$ cat config.mk
export PLATFORM = ihp-sg13g2
export DESIGN_NAME = multicycle_ctrl
export DESIGN_NICKNAME = d
export VERILOG_FILES = /design/src/rtl/multicycle_ctrl.sv
export SDC_FILE = /design/constraint.sdc
export NUM_CORES = 1
export LEC_CHECK = 0
export BUFFER_PORTS_ARGS = -buffer_cell sg13g2_buf_2
export CORE_MARGIN = 17
export CORE_UTILIZATION = 35
export CTS_BUF_LIST = sg13g2_buf_2
export DETAILED_ROUTE_END_ITERATION = 7
export PLACE_DENSITY = 0.66
export SYNTH_ARGS = -nofsm -noshare
export SYNTH_HDL_FRONTEND = slang
export SYNTH_SLANG_ARGS = --single-unit
$ cat constraint.sdc
create_clock -name clk_i -period 2.4 [get_ports clk_i]
set_input_delay 0.36 -clock clk_i [delete_from_list [all_inputs] [get_ports clk_i]]
set_output_delay 0.36 -clock clk_i [all_outputs]
set_load 0.005 [all_outputs]
$ cat src/rtl/multicycle_ctrl.sv
// Multi-cycle MIPS control unit: sequences FETCH/DECODE/EXEC/MEM/WB, stalls on mem_ready_i,
// traps illegal opcodes and memory timeouts into a sticky ERROR state.
module multicycle_ctrl #(
    parameter int TIMEOUT = 16,
    parameter int ALUOP_W = 3
) (
    input  logic               clk_i,
    input  logic               rst_i,
    input  logic [5:0]         instr_op_i,
    input  logic               mem_ready_i,
    output logic               PCWrite_o,
    output logic               PCWriteCond_o,
    output logic               Branch_ne_o,
    output logic               IorD_o,
    output logic               MemRead_o,
    output logic               MemWrite_o,
    output logic               IRWrite_o,
    output logic [1:0]         MemtoReg_o,
    output logic [1:0]         PCSource_o,
    output logic [ALUOP_W-1:0] ALU_op_o,
    output logic               ALUSrcA_o,
    output logic [1:0]         ALUSrcB_o,
    output logic               RegWrite_o,
    output logic               RegDst_o,
    output logic               err_o,
    output logic [1:0]         err_code_o,
    output logic [3:0]         state_o
);

    // state     | meaning
    // IDLE      | post-reset, one cycle
    // FETCH     | read instruction at PC, PC += 4 on ready
    // DECODE    | branch target precompute, opcode dispatch
    // MEM_ADDR  | effective address for lw/sw
    // MEM_RD    | data read, waits for ready
    // MEM_WB    | load result into rt
    // MEM_WR    | data write, waits for ready
    // EXEC_R    | R-type ALU operation
    // R_WB      | R-type result into rd
    // EXEC_I    | immediate ALU operation
    // I_WB      | immediate result into rt
    // BRANCH    | compare and conditional PC load
    // JUMP      | PC <= jump target
    // ERROR     | sticky trap, left only through rst_i
    typedef enum logic [3:0] {
        S_IDLE     = 4'd0,
        S_FETCH    = 4'd1,
        S_DECODE   = 4'd2,
        S_MEM_ADDR = 4'd3,
        S_MEM_RD   = 4'd4,
        S_MEM_WB   = 4'd5,
        S_MEM_WR   = 4'd6,
        S_EXEC_R   = 4'd7,
        S_R_WB     = 4'd8,
        S_EXEC_I   = 4'd9,
        S_I_WB     = 4'd10,
        S_BRANCH   = 4'd11,
        S_JUMP     = 4'd12,
        S_ERROR    = 4'd13
    } state_t;

    localparam logic [5:0] OP_RTYPE = 6'h00;
    localparam logic [5:0] OP_J     = 6'h02;
    localparam logic [5:0] OP_BEQ   = 6'h04;
    localparam logic [5:0] OP_BNE   = 6'h05;
    localparam logic [5:0] OP_ADDI  = 6'h08;
    localparam logic [5:0] OP_SLTIU = 6'h09;
    localparam logic [5:0] OP_SLTI  = 6'h0A;
    localparam logic [5:0] OP_ORI   = 6'h0D;
    localparam logic [5:0] OP_LUI   = 6'h0F;
    localparam logic [5:0] OP_LW    = 6'h23;
    localparam logic [5:0] OP_SW    = 6'h2B;

    localparam logic [ALUOP_W-1:0] ALU_ADD   = ALUOP_W'(3'b000);
    localparam logic [ALUOP_W-1:0] ALU_BEQ   = ALUOP_W'(3'b001);
    localparam logic [ALUOP_W-1:0] ALU_FUNCT = ALUOP_W'(3'b010);
    localparam logic [ALUOP_W-1:0] ALU_BNE   = ALUOP_W'(3'b011);
    localparam logic [ALUOP_W-1:0] ALU_SLTI  = ALUOP_W'(3'b100);
    localparam logic [ALUOP_W-1:0] ALU_LUI   = ALUOP_W'(3'b101);
    localparam logic [ALUOP_W-1:0] ALU_ORI   = ALUOP_W'(3'b110);
    localparam logic [ALUOP_W-1:0] ALU_SLTIU = ALUOP_W'(3'b111);

    localparam logic [1:0] ERR_ILLEGAL = 2'b01;
    localparam logic [1:0] ERR_TIMEOUT = 2'b10;

    // A zero TIMEOUT still gets a 1-bit counter so the declarations stay legal.
    localparam int              CW    = (TIMEOUT > 0) ? $clog2(TIMEOUT + 1) : 1;
    localparam int              LIM_I = (TIMEOUT > 0) ? TIMEOUT - 1 : 0;
    localparam logic [CW-1:0]   LIMIT = LIM_I[CW-1:0];
    localparam bit              TO_EN = (TIMEOUT > 0);

    state_t               r_state;
    state_t               w_next;
    logic [5:0]           r_op;
    logic [5:0]           w_op;
    logic [CW-1:0]        r_wait_cnt;
    logic                 w_mem_wait;
    logic                 w_timeout;
    logic [1:0]           w_err_code;
    logic                 w_fetch_done;

    logic                 r_err;
    logic [1:0]           r_err_code;
    logic                 r_pc_write;
    logic                 r_pc_write_cond;
    logic                 r_branch_ne;
    logic                 r_iord;
    logic                 r_mem_read;
    logic                 r_mem_write;
    logic [1:0]           r_mem_to_reg;
    logic [1:0]           r_pc_source;
    logic [ALUOP_W-1:0]   r_alu_op;
    logic                 r_alu_src_a;
    logic [1:0]           r_alu_src_b;
    logic                 r_reg_write;
    logic                 r_reg_dst;

    assign w_mem_wait   = (r_state == S_FETCH) || (r_state == S_MEM_RD) || (r_state == S_MEM_WR);
    assign w_timeout    = TO_EN && (r_wait_cnt == LIMIT) && !mem_ready_i;
    assign w_op         = (r_state == S_DECODE) ? instr_op_i : r_op;
    assign w_fetch_done = (r_state == S_FETCH) && mem_ready_i;

    always_comb begin
        w_next     = r_state;
        w_err_code = 2'b00;
        case (r_state)
            S_IDLE:  w_next = S_FETCH;
            S_FETCH: begin
                if (mem_ready_i) begin
                    w_next = S_DECODE;
                end else if (w_timeout) begin
                    w_next     = S_ERROR;
                    w_err_code = ERR_TIMEOUT;
                end
            end
            S_DECODE: begin
                case (instr_op_i)
                    OP_LW, OP_SW:                   w_next = S_MEM_ADDR;
                    OP_RTYPE:                       w_next = S_EXEC_R;
                    OP_BEQ, OP_BNE:                 w_next = S_BRANCH;
                    OP_J:                           w_next = S_JUMP;
                    OP_ADDI, OP_SLTIU, OP_SLTI,
                    OP_ORI, OP_LUI:                 w_next = S_EXEC_I;
                    default: begin
                        w_next     = S_ERROR;
                        w_err_code = ERR_ILLEGAL;
                    end
                endcase
            end
            S_MEM_ADDR: w_next = (r_op == OP_LW) ? S_MEM_RD : S_MEM_WR;
            S_MEM_RD: begin
                if (mem_ready_i) begin
                    w_next = S_MEM_WB;
                end else if (w_timeout) begin
                    w_next     = S_ERROR;
                    w_err_code = ERR_TIMEOUT;
                end
            end
            S_MEM_WB: w_next = S_FETCH;
            S_MEM_WR: begin
                if (mem_ready_i) begin
                    w_next = S_FETCH;
                end else if (w_timeout) begin
                    w_next     = S_ERROR;
                    w_err_code = ERR_TIMEOUT;
                end
            end
            S_EXEC_R: w_next = S_R_WB;
            S_R_WB:   w_next = S_FETCH;
            S_EXEC_I: w_next = S_I_WB;
            S_I_WB:   w_next = S_FETCH;
            S_BRANCH: w_next = S_FETCH;
            S_JUMP:   w_next = S_FETCH;
            S_ERROR:  w_next = S_ERROR;
            default:  w_next = S_IDLE;
        endcase
    end

    // Outputs are decoded from the next state so they are valid from the first cycle of each state.
    always_ff @(posedge clk_i or posedge rst_i) begin
        if (rst_i) begin
            r_state         <= S_IDLE;
            r_op            <= '0;
            r_wait_cnt      <= '0;
            r_err           <= 1'b0;
            r_err_code      <= 2'b00;
            r_pc_write      <= 1'b0;
            r_pc_write_cond <= 1'b0;
            r_branch_ne     <= 1'b0;
            r_iord          <= 1'b0;
            r_mem_read      <= 1'b0;
            r_mem_write     <= 1'b0;
            r_mem_to_reg    <= 2'b00;
            r_pc_source     <= 2'b00;
            r_alu_op        <= '0;
            r_alu_src_a     <= 1'b0;
            r_alu_src_b     <= 2'b00;
            r_reg_write     <= 1'b0;
            r_reg_dst       <= 1'b0;
        end else begin
            r_state <= w_next;
            r_op    <= w_op;

            if (w_next != r_state) begin
                r_wait_cnt <= '0;
            end else if (w_mem_wait && (r_wait_cnt != '1)) begin
                r_wait_cnt <= r_wait_cnt + 1'b1;
            end

            if ((w_next == S_ERROR) && (r_state != S_ERROR)) begin
                r_err      <= 1'b1;
                r_err_code <= w_err_code;
            end

            r_pc_write      <= 1'b0;
            r_pc_write_cond <= 1'b0;
            r_branch_ne     <= 1'b0;
            r_iord          <= 1'b0;
            r_mem_read      <= 1'b0;
            r_mem_write     <= 1'b0;
            r_mem_to_reg    <= 2'b00;
            r_pc_source     <= 2'b00;
            r_alu_op        <= ALU_ADD;
            r_alu_src_a     <= 1'b0;
            r_alu_src_b     <= 2'b00;
            r_reg_write     <= 1'b0;
            r_reg_dst       <= 1'b0;

            case (w_next)
                S_FETCH: begin
                    r_mem_read  <= 1'b1;
                    r_alu_src_b <= 2'b01;
                end
                S_DECODE: r_alu_src_b <= 2'b11;
                S_MEM_ADDR: begin
                    r_alu_src_a <= 1'b1;
                    r_alu_src_b <= 2'b10;
                end
                S_MEM_RD: begin
                    r_mem_read <= 1'b1;
                    r_iord     <= 1'b1;
                end
                S_MEM_WB: begin
                    r_reg_write  <= 1'b1;
                    r_mem_to_reg <= 2'b01;
                end
                S_MEM_WR: begin
                    r_mem_write <= 1'b1;
                    r_iord      <= 1'b1;
                end
                S_EXEC_R: begin
                    r_alu_src_a <= 1'b1;
                    r_alu_op    <= ALU_FUNCT;
                end
                S_R_WB: begin
                    r_reg_write <= 1'b1;
                    r_reg_dst   <= 1'b1;
                end
                S_EXEC_I: begin
                    r_alu_src_a <= 1'b1;
                    r_alu_src_b <= 2'b10;
                    case (w_op)
                        OP_SLTIU: r_alu_op <= ALU_SLTIU;
                        OP_SLTI:  r_alu_op <= ALU_SLTI;
                        OP_ORI:   r_alu_op <= ALU_ORI;
                        OP_LUI:   r_alu_op <= ALU_LUI;
                        default:  r_alu_op <= ALU_ADD;
                    endcase
                end
                S_I_WB: r_reg_write <= 1'b1;
                S_BRANCH: begin
                    r_alu_src_a     <= 1'b1;
                    r_alu_op        <= (w_op == OP_BNE) ? ALU_BNE : ALU_BEQ;
                    r_pc_write_cond <= 1'b1;
                    r_pc_source     <= 2'b01;
                    r_branch_ne     <= (w_op == OP_BNE);
                end
                S_JUMP: begin
                    r_pc_write  <= 1'b1;
                    r_pc_source <= 2'b10;
                end
                default: ;
            endcase
        end
    end

    // FETCH's IR and PC loads follow mem_ready_i combinationally.
    assign PCWrite_o     = r_pc_write | w_fetch_done;
    assign IRWrite_o     = w_fetch_done;
    assign PCWriteCond_o = r_pc_write_cond;
    assign Branch_ne_o   = r_branch_ne;
    assign IorD_o        = r_iord;
    assign MemRead_o     = r_mem_read;
    assign MemWrite_o    = r_mem_write;
    assign MemtoReg_o    = r_mem_to_reg;
    assign PCSource_o    = r_pc_source;
    assign ALU_op_o      = r_alu_op;
    assign ALUSrcA_o     = r_alu_src_a;
    assign ALUSrcB_o     = r_alu_src_b;
    assign RegWrite_o    = r_reg_write;
    assign RegDst_o      = r_reg_dst;
    assign err_o         = r_err;
    assign err_code_o    = r_err_code;
    assign state_o       = r_state;

endmodule

# [Word-level counts from Yosys, hierarchy flattened]
# Index checks and enable logic that the tools add are counted.
[totals] out_inout_bits=26 register_bits=36 wordCells=116
[op_classes] eq_ne=46 n_mux=29 reduce_logical=21 bitwise=1 addsub=1
[op_table] op="$eq A6 B4 Y1 const B" count=9
[op_table] op="$eq A4 B4 Y1 const B" count=12
[op_table] op="$pmux W4 S9" count=1
[op_table] op="$eq A4 B3 Y1 const B" count=8
[op_table] op="$pmux W4 S5" count=1
[op_table] op="$eq A6 B3 Y1 const B" count=3
[op_table] op="$eq A6 B6 Y1 const B" count=3
[op_table] op="$eq A4 B2 Y1 const B" count=4
[op_table] op="$mux W4" count=4
[op_table] op="$pmux W3 S4" count=1
[op_table] op="$mux W1" count=11
[op_table] op="$reduce_or A11 Y1" count=1
[op_table] op="$mux W5" count=2
[op_table] op="$reduce_or A2 Y1" count=5
[op_table] op="$pmux W3 S3" count=1
[op_table] op="$eq A4 B1 Y1 const B" count=2
[op_table] op="$mux W2" count=4
[op_table] op="$pmux W2 S2" count=2
[op_table] op="$eq A6 B2 Y1 const B" count=1
[op_table] op="$logic_not A6 Y1" count=1
[op_table] op="$mux W6" count=1
[op_table] op="$pmux W2 S3" count=1
[op_table] op="$reduce_or A3 Y1" count=2
[op_table] op="$reduce_or A6 Y1" count=1
[op_table] op="other kinds (13)" count=17

# [Longest topological paths before layout]
# Gate-level depths: netlist (run 1).
[depth] depth_word=8 mapped_depth=9 ltp_nobuf=7

# [Worst setup path after synthesis (run 1)]
# OpenSTA, ideal clock, no wires.
[synth_timing] path_type="input to register" start="input port instr_op_i[2]" end="register r_err_code[0], in the netlist err_code_o[0]" setup_time_ps=119 slack_ps=976 t_arrival_ps=1305 cell_stages=8 cell_sequence="buf_4 -> nor2b_1 -> nor4_1 -> o21ai_1 -> nand3_1 -> nor2b_1 -> nand4_1 -> a21o_1"
[synth_between] elab_chain_cells=6 word_cells_on_any_way=21 classes_between="11 x eq/ne; 4 x mux; 6 x reduce/logical"
[synth_rtl] item="start: declaration" line_no="9" text="input logic [5:0] instr_op_i,"
[synth_rtl] item="$eq A6 B4 Y1, or another cell as far along" line_no="137" text="case (instr_op_i)"
[synth_rtl] item="$reduce_or A5 Y1 or $reduce_or A2 Y1 (tied branches)" line_no="137"
[synth_rtl] item="$pmux W4 S5 (*)" line_no="137"
[synth_rtl] item="$pmux W4 S9 (*)" line_no="126" text="case (r_state)"
[synth_rtl] item="via w_next[1]" line_no="93" text="state_t w_next;"
[synth_rtl] item="$eq A4 B4 Y1 (*)" line_no="210" text="if ((w_next == S_ERROR) && (r_state != S_ERROR)) begin"
[synth_rtl] item="$logic_and A1 B1 Y1 (*)" line_no="210"
[synth_rtl] item="end signal: assignment" line_no="212" text="r_err_code <= w_err_code;"
[synth_rtl] item="end: declaration" line_no="103" text="logic [1:0] r_err_code;"
# The timed path passes the listed nets; every way through them passes the cells marked *.
# A chain may end at the register's enable or synchronous reset.

# [Worst setup path after layout (run 1)]
[layout_timing] start="register r_state[2], in the netlist state_o[2]" end="register r_err_code[0], in the netlist err_code_o[0]"
[layout_between] elab_chain_cells=5 word_cells_on_any_way=25 classes_between="15 x eq/ne; 6 x mux; 4 x reduce/logical"
[layout_rtl] item="start: declaration" line_no="92" text="state_t r_state;"
[layout_rtl] item="start signal: assignment" line_no="201" text="r_state <= w_next;"
[layout_rtl] item="$eq A4 B4 Y1, or another cell as far along" line_no="126"
[layout_rtl] item="$reduce_or A6 Y1 (no source line), or another cell as far along"
[layout_rtl] item="$pmux W4 S9" line_no="126"
[layout_rtl] item="$eq A4 B4 Y1" line_no="210"
[layout_rtl] item="$logic_and A1 B1 Y1" line_no="210"
# Several ways; a longest one is shown, not always the timed one.

==> impl_metrics.toml, run 1 <==
[routing]
drc = 0
metal4WireLength_um = 180
drtIter0Drc = 101
final_antenna_net_count = 0
vias = 1543
wl_metal3_um = 2788
vias_per_cell = 6.075
wl_per_cell_um = 23.46
dr.pass1.iters = 4
wl_metal2_um = 2990
wirelength_um = 5958

[cells_and_area]
layout-drive-gt1-share_pct = 17.72
final_cell_mix = "buf_2 (42), dfrbpq_1 (33), inv_1 (21), nor2_1 (21), o21ai_1 (16)"
layout_commonest_cell = "buf_2"
utilization_pct = 40.22
nets = 258
syn2layout_area_growth_pct = 11.41
diodes = 0
fillers = 592

[global_route]
top_usage_layer = "Metal2"
antenna_found_initial = 0
grt-ovfl-total = 0
use_metal3_pct = 8.240
grt_pass1_vias = 1617
use_metal4_pct = 0.4409
grt_max_degree = 9
metal2_usage_pct = 13.09
track_usage_pct = 5.270
grt_first_pass_wirelength_um = 10120

[clock_tree]
path_clk_slew_ps = 70
post_cts_resize_count = 0
postCtsSetupBuffers = 0
cts-root-buf = "buf_2"
cts_sinks = 33
cts_tree = "done"
cts_buffers = 9
postCtsHoldBufs = 0
cts.path.max_buffers = 2
clock_latency_ps = 250
htreeDepth = 3

[setup_path]
critical_path_class = "reg -> reg"
r2r_start = "state_o[2]"
cp.arrival_ps = 1860
cp-end-kind = "register"
worst_setup_path_start_kind = "register"
path_max_fanout = 8
critPathRequiredTime_ps = 2530
rr_endpoint = "err_code_o[0]"
reg2reg_slack_ps = 670
rr_worst_depth = 8

[place]
globalplace.congestion = 0.4903
io_buffers = 33
detailed_place_hpwl_um = 4650

[die]
pin_count = 35
die_width_um = 130.7
die_y_um = 130.7
die-area_sq_mm = 0.01709
start_util_pct = 36.10
rows = 25
taps = 0
core_sq_mm = 0.009072

[synthesis]
synth_cell_types = 32
synth_area_sq_mm = 0.003275
syn_avg_cell_area_sq_um = 16.05
yosys_register_bits = 33
synth_ff_type = "dfrbpq_1"
seq_area_frac_synth_pct = 49.36
synth.net_count = 213
netlist_instances = 204
ys_warn_count = 1

[pwr]
pwr-share-comb_pct = 35.1
p_sw_w = 0.0005781
peakVddDrop_mv = 4.563
clkPwrFrac_pct = 11.1
leakage_nw = 349.4
swShare_pct = 30.12
powerDensity_mw_per_mm2 = 526.1
p_int_w = 0.001341
pwr-share-seq_pct = 53.9

[timing]
finalSetupViolations = 0
finalMaxSlewViolations = 0
finalHoldViolCount = 0
post-route-min-period_ps = 1731
tns_ps = 0
rsz0062_at_grt = "false"
drv_fanout = 0
final.period_utilization_pct = 72.11
finClkSkew_ps = 13.42
worstMarginPinSlew_ps = 307.5
fmax_mhz = 577.8
slew_headroom_pct = 87.73

[worst_hold_path]
whs_path_depth = 1
hp-class = "reg -> reg"
hold_path_end = "err_o"
hold_start = "err_o"

[status]
status = "completed"

[job]
maxCapViolCount = 0
per-layer routing:
layer | vias up | share of wire [%]
Metal1 | 818 | -
Metal2 | 696 | 50
Metal3 | 29 | 47
Metal4 | 0 | 3.0
Metal5 | - | 0
flip-flops by register name, summed over array words and instances, names as in the netlist, 2 cells and up:
| register | count |
|---|---|
| r_wait_cnt | 5 |
| err_code_o | 2 |
| r_op | 6 |
| state_o | 4 |
| PCSource_o | 2 |
| ALU_op_o | 3 |
| ALUSrcB_o | 2 |
final cells by class:
type                    instances  area, sq um  area share [%]
clock inverters                 7        38.10           1.044
inverters                      14        76.20           2.089
repair buffers                 46        393.7           10.79
clock buffers                   9        81.65           2.238
flip-flops and latches         33         1617           44.31
multi-input cells             144         1435           39.33
tie cells                       1        7.258          0.1989
worst max-delay path: stages (launching register included):
cell,delay [ps]
dfrbpq_1,260
or2_1,210
nor2_2,80
buf_1,180
nand3b_1,140
o21ai_1,160
nand2b_1,200
nand4_1,220
a21o_1,160
Yosys cell counts (5+ instances only):
| library cell | count | area, sq um |
|---|---|---|
| nor2_1 | 21 | 152.4 |
| dfrbpq_1 | 33 | 1617 |
| nand4_1 | 6 | 65.32 |
| xor2_1 | 5 | 72.58 |
| a21oi_1 | 11 | 99.79 |
| a221oi_1 | 5 | 72.58 |
| inv_1 | 14 | 76.20 |
| nand2_1 | 9 | 65.32 |
| nand2b_1 | 10 | 90.72 |
| nor2b_1 | 10 | 90.72 |
| nor3_1 | 12 | 108.9 |
| buf_1 | 5 | 36.29 |
| o21ai_1 | 16 | 145.2 |
| nand3_1 | 5 | 45.36 |
cells by family (layout without fill, tap and decap cells):
family          after synthesis  in the layout  synth area share [%]
compound gates               37             37                 11.47
xor+xnor                      7              7                 3.103
buf+inv                      26             76                 6.593
flops                        33             33                 49.36
mux                           4              4                 2.216
other cells                   1              1                0.2216
simple gates                 96             96                 27.04
how the worst max path moves through the flow:
stage	from	endpoint	slack (ps)	cells after the start
2_1_floorplan	instr_op_i[2]	err_code_o[0]	980	8
3_3_place_gp	instr_op_i[2]	err_code_o[0]	700	9
3_5_place_dp	instr_op_i[2]	err_code_o[0]	560	9
4_1_cts	state_o[2]	err_code_o[0]	680	8
5_1_grt	state_o[0]	IRWrite_o	500	5
6_report	state_o[2]	err_code_o[0]	670	8
per-stage QoR:
step	cells	total power [W]	worst slack (ps)	cell area (sq um)	hold WS (ps)
after global placement	238	0.001720	704.2	3529	298.1
after global routing	254	0.002061	504.8	3649	312.9
after floorplan	204	0.001550	976.1	3275	270.9
after detailed placement	238	0.001718	555.7	3529	286.7
after CTS	254	0.001932	679.7	3649	304.1
final	254	0.001919	669.3	3649	294.2
power groups by stage:
stage          Combinational [W]  Sequential (W)  Clock (W)
2_1_floorplan           0.000526         0.00102          0
3_3_place_gp            0.000673         0.00105          0
3_5_place_dp            0.000676         0.00104          0
4_1_cts                 0.000678         0.00103   0.000219
5_1_grt                 0.000762         0.00105   0.000252
6_report                0.000673         0.00103   0.000213
Note: power is estimated with default switching activity, not from simulation.
==> run 2: changes to the inputs <==
Clock period 2.4 ns to 1.7 ns, I/O delays scaled along.
==> impl_metrics.toml, run 2 (synthesis gave the netlist of run 1 again) <==
[setup_path]
critical_path_class = "reg -> out"
crit_buf_inv = 3
slowest_stage = "dfrbpq_1"
critPathRequiredTime_ps = 1440
path_max_fanout = 6
cp.arrival_ps = 1250
crit_top_cell = "buf_2"
path_cells = "buf_2 > nor2b_1 > nand3_1 > inv_1 > buf_2"
critical-path-top-delay-family = "simple AND/OR/NAND/NOR gates"
worst_setup_path_start_kind = "register"
slowest_delay_ps = 260
cp-end-kind = "output port"

[cells_and_area]
syn2layout_area_growth_pct = 13.74
final_cells = 264
utilization_pct = 41.06
fillers = 592
layout_commonest_cell = "buf_2"
largest_reg_flops = 6
layout-drive-gt1-share_pct = 17.80
final_cell_mix = "buf_2 (44), dfrbpq_1 (33), inv_1 (21), nor2_1 (21), buf_1 (21)"
nets = 268
regMostFlops = "r_op"
diodes = 0

[die]
rows = 25
pin_count = 35
core_sq_mm = 0.009072
die_width_um = 130.7
start_util_pct = 36.10
die_y_um = 130.7
die-area_sq_mm = 0.01709
taps = 0

[routing]
metal4WireLength_um = 219
dr.pass1.iters = 4
vias = 1576
vias_per_cell = 5.970
wl_metal3_um = 2773
drc = 0
wl_per_cell_um = 23.40
final_antenna_net_count = 0
drtIter0Drc = 125
wl_metal2_um = 3184
wirelength_um = 6177
top_layer_used = "Metal4"

[timing]
final.period_utilization_pct = 88.74
finalHoldViolCount = 0
drv_fanout = 0
fmax_mhz = 662.8
post-route-min-period_ps = 1509
finalMaxSlewViolations = 0
finalSetupViolations = 0
tns_ps = 0
fin_hold_ws_ps = 243.6
worstMarginPinSlew_ps = 240.7
finClkSkew_ps = 12.30
slew_headroom_pct = 90.40

[pwr]
powerDensity_mw_per_mm2 = 741.2
leakage_nw = 343.5
peakVddDrop_mv = 4.505

[global_route]
grt-ovfl-total = 0
track_usage_pct = 5.365
grt_pass1_vias = 1659
grt_first_pass_wirelength_um = 10180
antenna_found_initial = 0
grt_max_degree = 9

[place]
detailed_place_hpwl_um = 4937
io_buffers = 33
post-place-cells = 246
globalplace.congestion = 0.4845

[clock_tree]
path_clk_slew_ps = 60
postCtsSetupBuffers = 0
post_cts_resize_count = 0
clock_latency_ps = 250
cts-root-buf = "buf_2"
cts_tree = "done"
cts_sinks = 33
cts.path.max_buffers = 2
postCtsHoldBufs = 0
cts_buffers = 9
htreeDepth = 3

[status]
status = "completed"

[worst_hold_path]
hp-class = "in -> reg"

[job]
maxCapViolCount = 0
## run 2: cell types whose count changed in the layout (fill, tap and decap cells not counted), sizes merged
cell  change
buf      +10
## run 2: layer usage
metal | vias to the layer above | track usage (%)
Metal4 | 0 | 0.5236
Metal3 | 38 | 8.423
Metal1 | 838 | -
Metal2 | 700 | 13.20
Metal5 | - | 0
## run 2: layout make-up
| cell class | count | area [sq um] | area share [%] |
|---|---|---|---|
| Clock buffer | 9 | 81.65 | 2.192 |
| Clock inverter | 7 | 38.10 | 1.023 |
| Inverter | 14 | 76.20 | 2.046 |
| Multi-Input combinational cell | 144 | 1435 | 38.53 |
| Sequential cell | 33 | 1617 | 43.40 |
| Tie cell | 1 | 7.258 | 0.1948 |
| Timing Repair Buffer | 56 | 469.9 | 12.62 |
## run 2: metrics by stage
step	total power (W)	instance area [sq um]	setup WS, ps
2_1_floorplan	0.002188	3275	334.9
3_3_place_gp	0.002457	3589	175.5
3_5_place_dp	0.002471	3589	156.8
4_1_cts	0.002769	3709	146.8
5_1_grt	0.002972	3725	-0.8122
6_report	0.002761	3725	191.3
## run 2: worst paths after layout
path	startpoint	slack (ps)	to	depth (start not counted)
max	state_o[0]	190	IRWrite_o	5
min	instr_op_i[4]	240	r_op[4]	2
max in group asynchronous	rst_i	1060	state_o[3]	3
min reg2reg	err_o	290	err_o	1
min in group asynchronous	rst_i	330	ALUSrcB_o[1]	2
max reg2reg	state_o[0]	200	ALU_op_o[1]	8
## run 2: report_power, final
group	internal [W]	total [W]	switching, W
Sequential	0.00137	0.00146	0.0000927
Clock	0.000116	0.000296	0.000180
Combinational	0.000449	0.00101	0.000556
==> run 3: changes to the inputs <==
Settings changed: CORE_UTILIZATION 35 to 57, PLACE_DENSITY 0.66 to 0.94.
==> impl_metrics.toml, run 3 (synthesis gave the netlist of run 1 again) <==
[timing]
post-route-min-period_ps = 1555
final.period_utilization_pct = 91.46
worstMarginPinSlew_ps = 287.2
finClkSkew_ps = 8.732
slew_headroom_pct = 88.54
tns_ps = 0
drv_fanout = 0
finalSetupViolations = 0
fmax_mhz = 643.2
finalMaxSlewViolations = 0
finalHoldViolCount = 0

[routing]
wirelength_um = 5647
dr.pass1.iters = 4
drc = 0
drtIter0Drc = 171
vias = 1555
vias_per_cell = 5.913
wl_per_cell_um = 21.47
final_antenna_net_count = 0

[global_route]
grt_max_degree = 9
grt_pass1_vias = 1531
track_usage_pct = 6.913
grt_first_pass_wirelength_um = 9367
antenna_found_initial = 0
grt-ovfl-total = 0

[place]
detailed_place_hpwl_um = 4426
globalplace.congestion = 0.4631
post-place-cells = 246
io_buffers = 33

[setup_path]
cp-end-kind = "register"
crit_top_cell = "buf_1"
slowest_stage = "dfrbpq_1"
worst_setup_path_start_kind = "register"
rr_worst_depth = 9
critPathRequiredTime_ps = 1790
path_cells = "buf_1 > buf_1 > xor2_1 > nor2_1 > o21ai_1 > nand2b_1 > buf_1 > xnor2_1 > nor3_1"
cp.arrival_ps = 1640
critical_path_class = "reg -> reg"
slowest_delay_ps = 240
path_max_fanout = 8

[cells_and_area]
final_cell_mix = "buf_2 (42), dfrbpq_1 (33), buf_1 (22), inv_1 (21), nor2_1 (21)"
final_cells = 263
regMostFlops = "r_op"
syn2layout_area_growth_pct = 13.57
diodes = 0
layout_commonest_cell = "buf_2"
largest_reg_flops = 6
layout-drive-gt1-share_pct = 17.49
nets = 267

[worst_hold_path]
hp-class = "in -> reg"
whs_path_depth = 3

[die]
die_width_um = 109.8
die_y_um = 109.8
start_util_pct = 60.51
rows = 19
pin_count = 35
core_sq_mm = 0.005412
die-area_sq_mm = 0.01206
taps = 0

[clock_tree]
path_clk_slew_ps = 60
cts_sinks = 33
htreeDepth = 3
cts_buffers = 9
cts_tree = "done"
cts-root-buf = "buf_2"
cts.path.max_buffers = 2
clock_latency_ps = 230

[pwr]
powerDensity_mw_per_mm2 = 735.0
peakVddDrop_mv = 3.839
leakage_nw = 129.7
p_total_w = 0.002734

[job]
maxCapViolCount = 0

[status]
status = "completed"
==> run 3: through the flow <==
step	util [%]	setup WS, ps	instance area, sq um	hold slack (ps)
2_1_floorplan	-	334.9	3275	270.9
3_3_place_gp	66.28	189.4	3587	286.7
3_5_place_dp	66.28	133.0	3587	301.7
4_1_cts	68.49	165.1	3707	185.0
5_1_grt	68.72	-1.503	3720	161.2
6_report	68.72	145.3	3720	203.2
==> run 3: final timing paths <==
path	from	slack (ps)	endpoint
worst max-delay path	state_o[3]	150	MemRead_o
worst min-delay path	instr_op_i[3]	200	r_op[3]
worst max register to register	state_o[3]	150	MemRead_o
worst min register to register	err_code_o[1]	310	err_code_o[1]
max in group asynchronous	rst_i	960	PCSource_o[1]
min in group asynchronous	rst_i	340	state_o[0]
==> run 3: metal layers <==
metal | part of all wire [%] | track usage [%] | vias up | wire (um)
Metal1 | - | - | 839 | -
Metal2 | 52 | 18.67 | 670 | 2937
Metal3 | 43 | 10.12 | 46 | 2453
Metal4 | 4.5 | 0 | 0 | 256
Metal5 | 0 | 0 | - | 0
==> run 3: what timing repair did <==
action | in CTS | in global routing
setup buffers | 0 | 1
hold endpoints to repair | 0 | 0
resized for setup | 0 | 1
setup endpoints to repair | 0 | 2
hold buffers | 0 | 0
==> run 3: power breakdown <==
| part | internal (W) | switching [W] | total [W] |
|---|---|---|---|
| clock | 0.000116 | 0.000172 | 0.000288 |
| combinational | 0.000437 | 0.000550 | 0.000987 |
| sequential | 0.00137 | 0.0000916 | 0.00146 |
| total | 0.00192 | 0.000813 | 0.00273 |
==> run 3: area by class of cell <==
class,count,area (sq um)
Timing Repair Buffer,55,459.0
Inverter,14,76.20
Multi-Input combinational cell,144,1441
Tie cell,1,7.258
Clock buffer,9,81.65
Sequential cell,33,1617
Fill cell,244,1693
Clock inverter,7,38.10
==> run 3: critical path: cells and delay by family, from the launching register on <==
kind                   cells  cell delay [ps]
AO/OA/AOI/OAI              1              140
flip-flops                 1              240
buffers and inverters      3              480
XOR/XNOR                   2              240
AND/OR/NAND/NOR            3              320
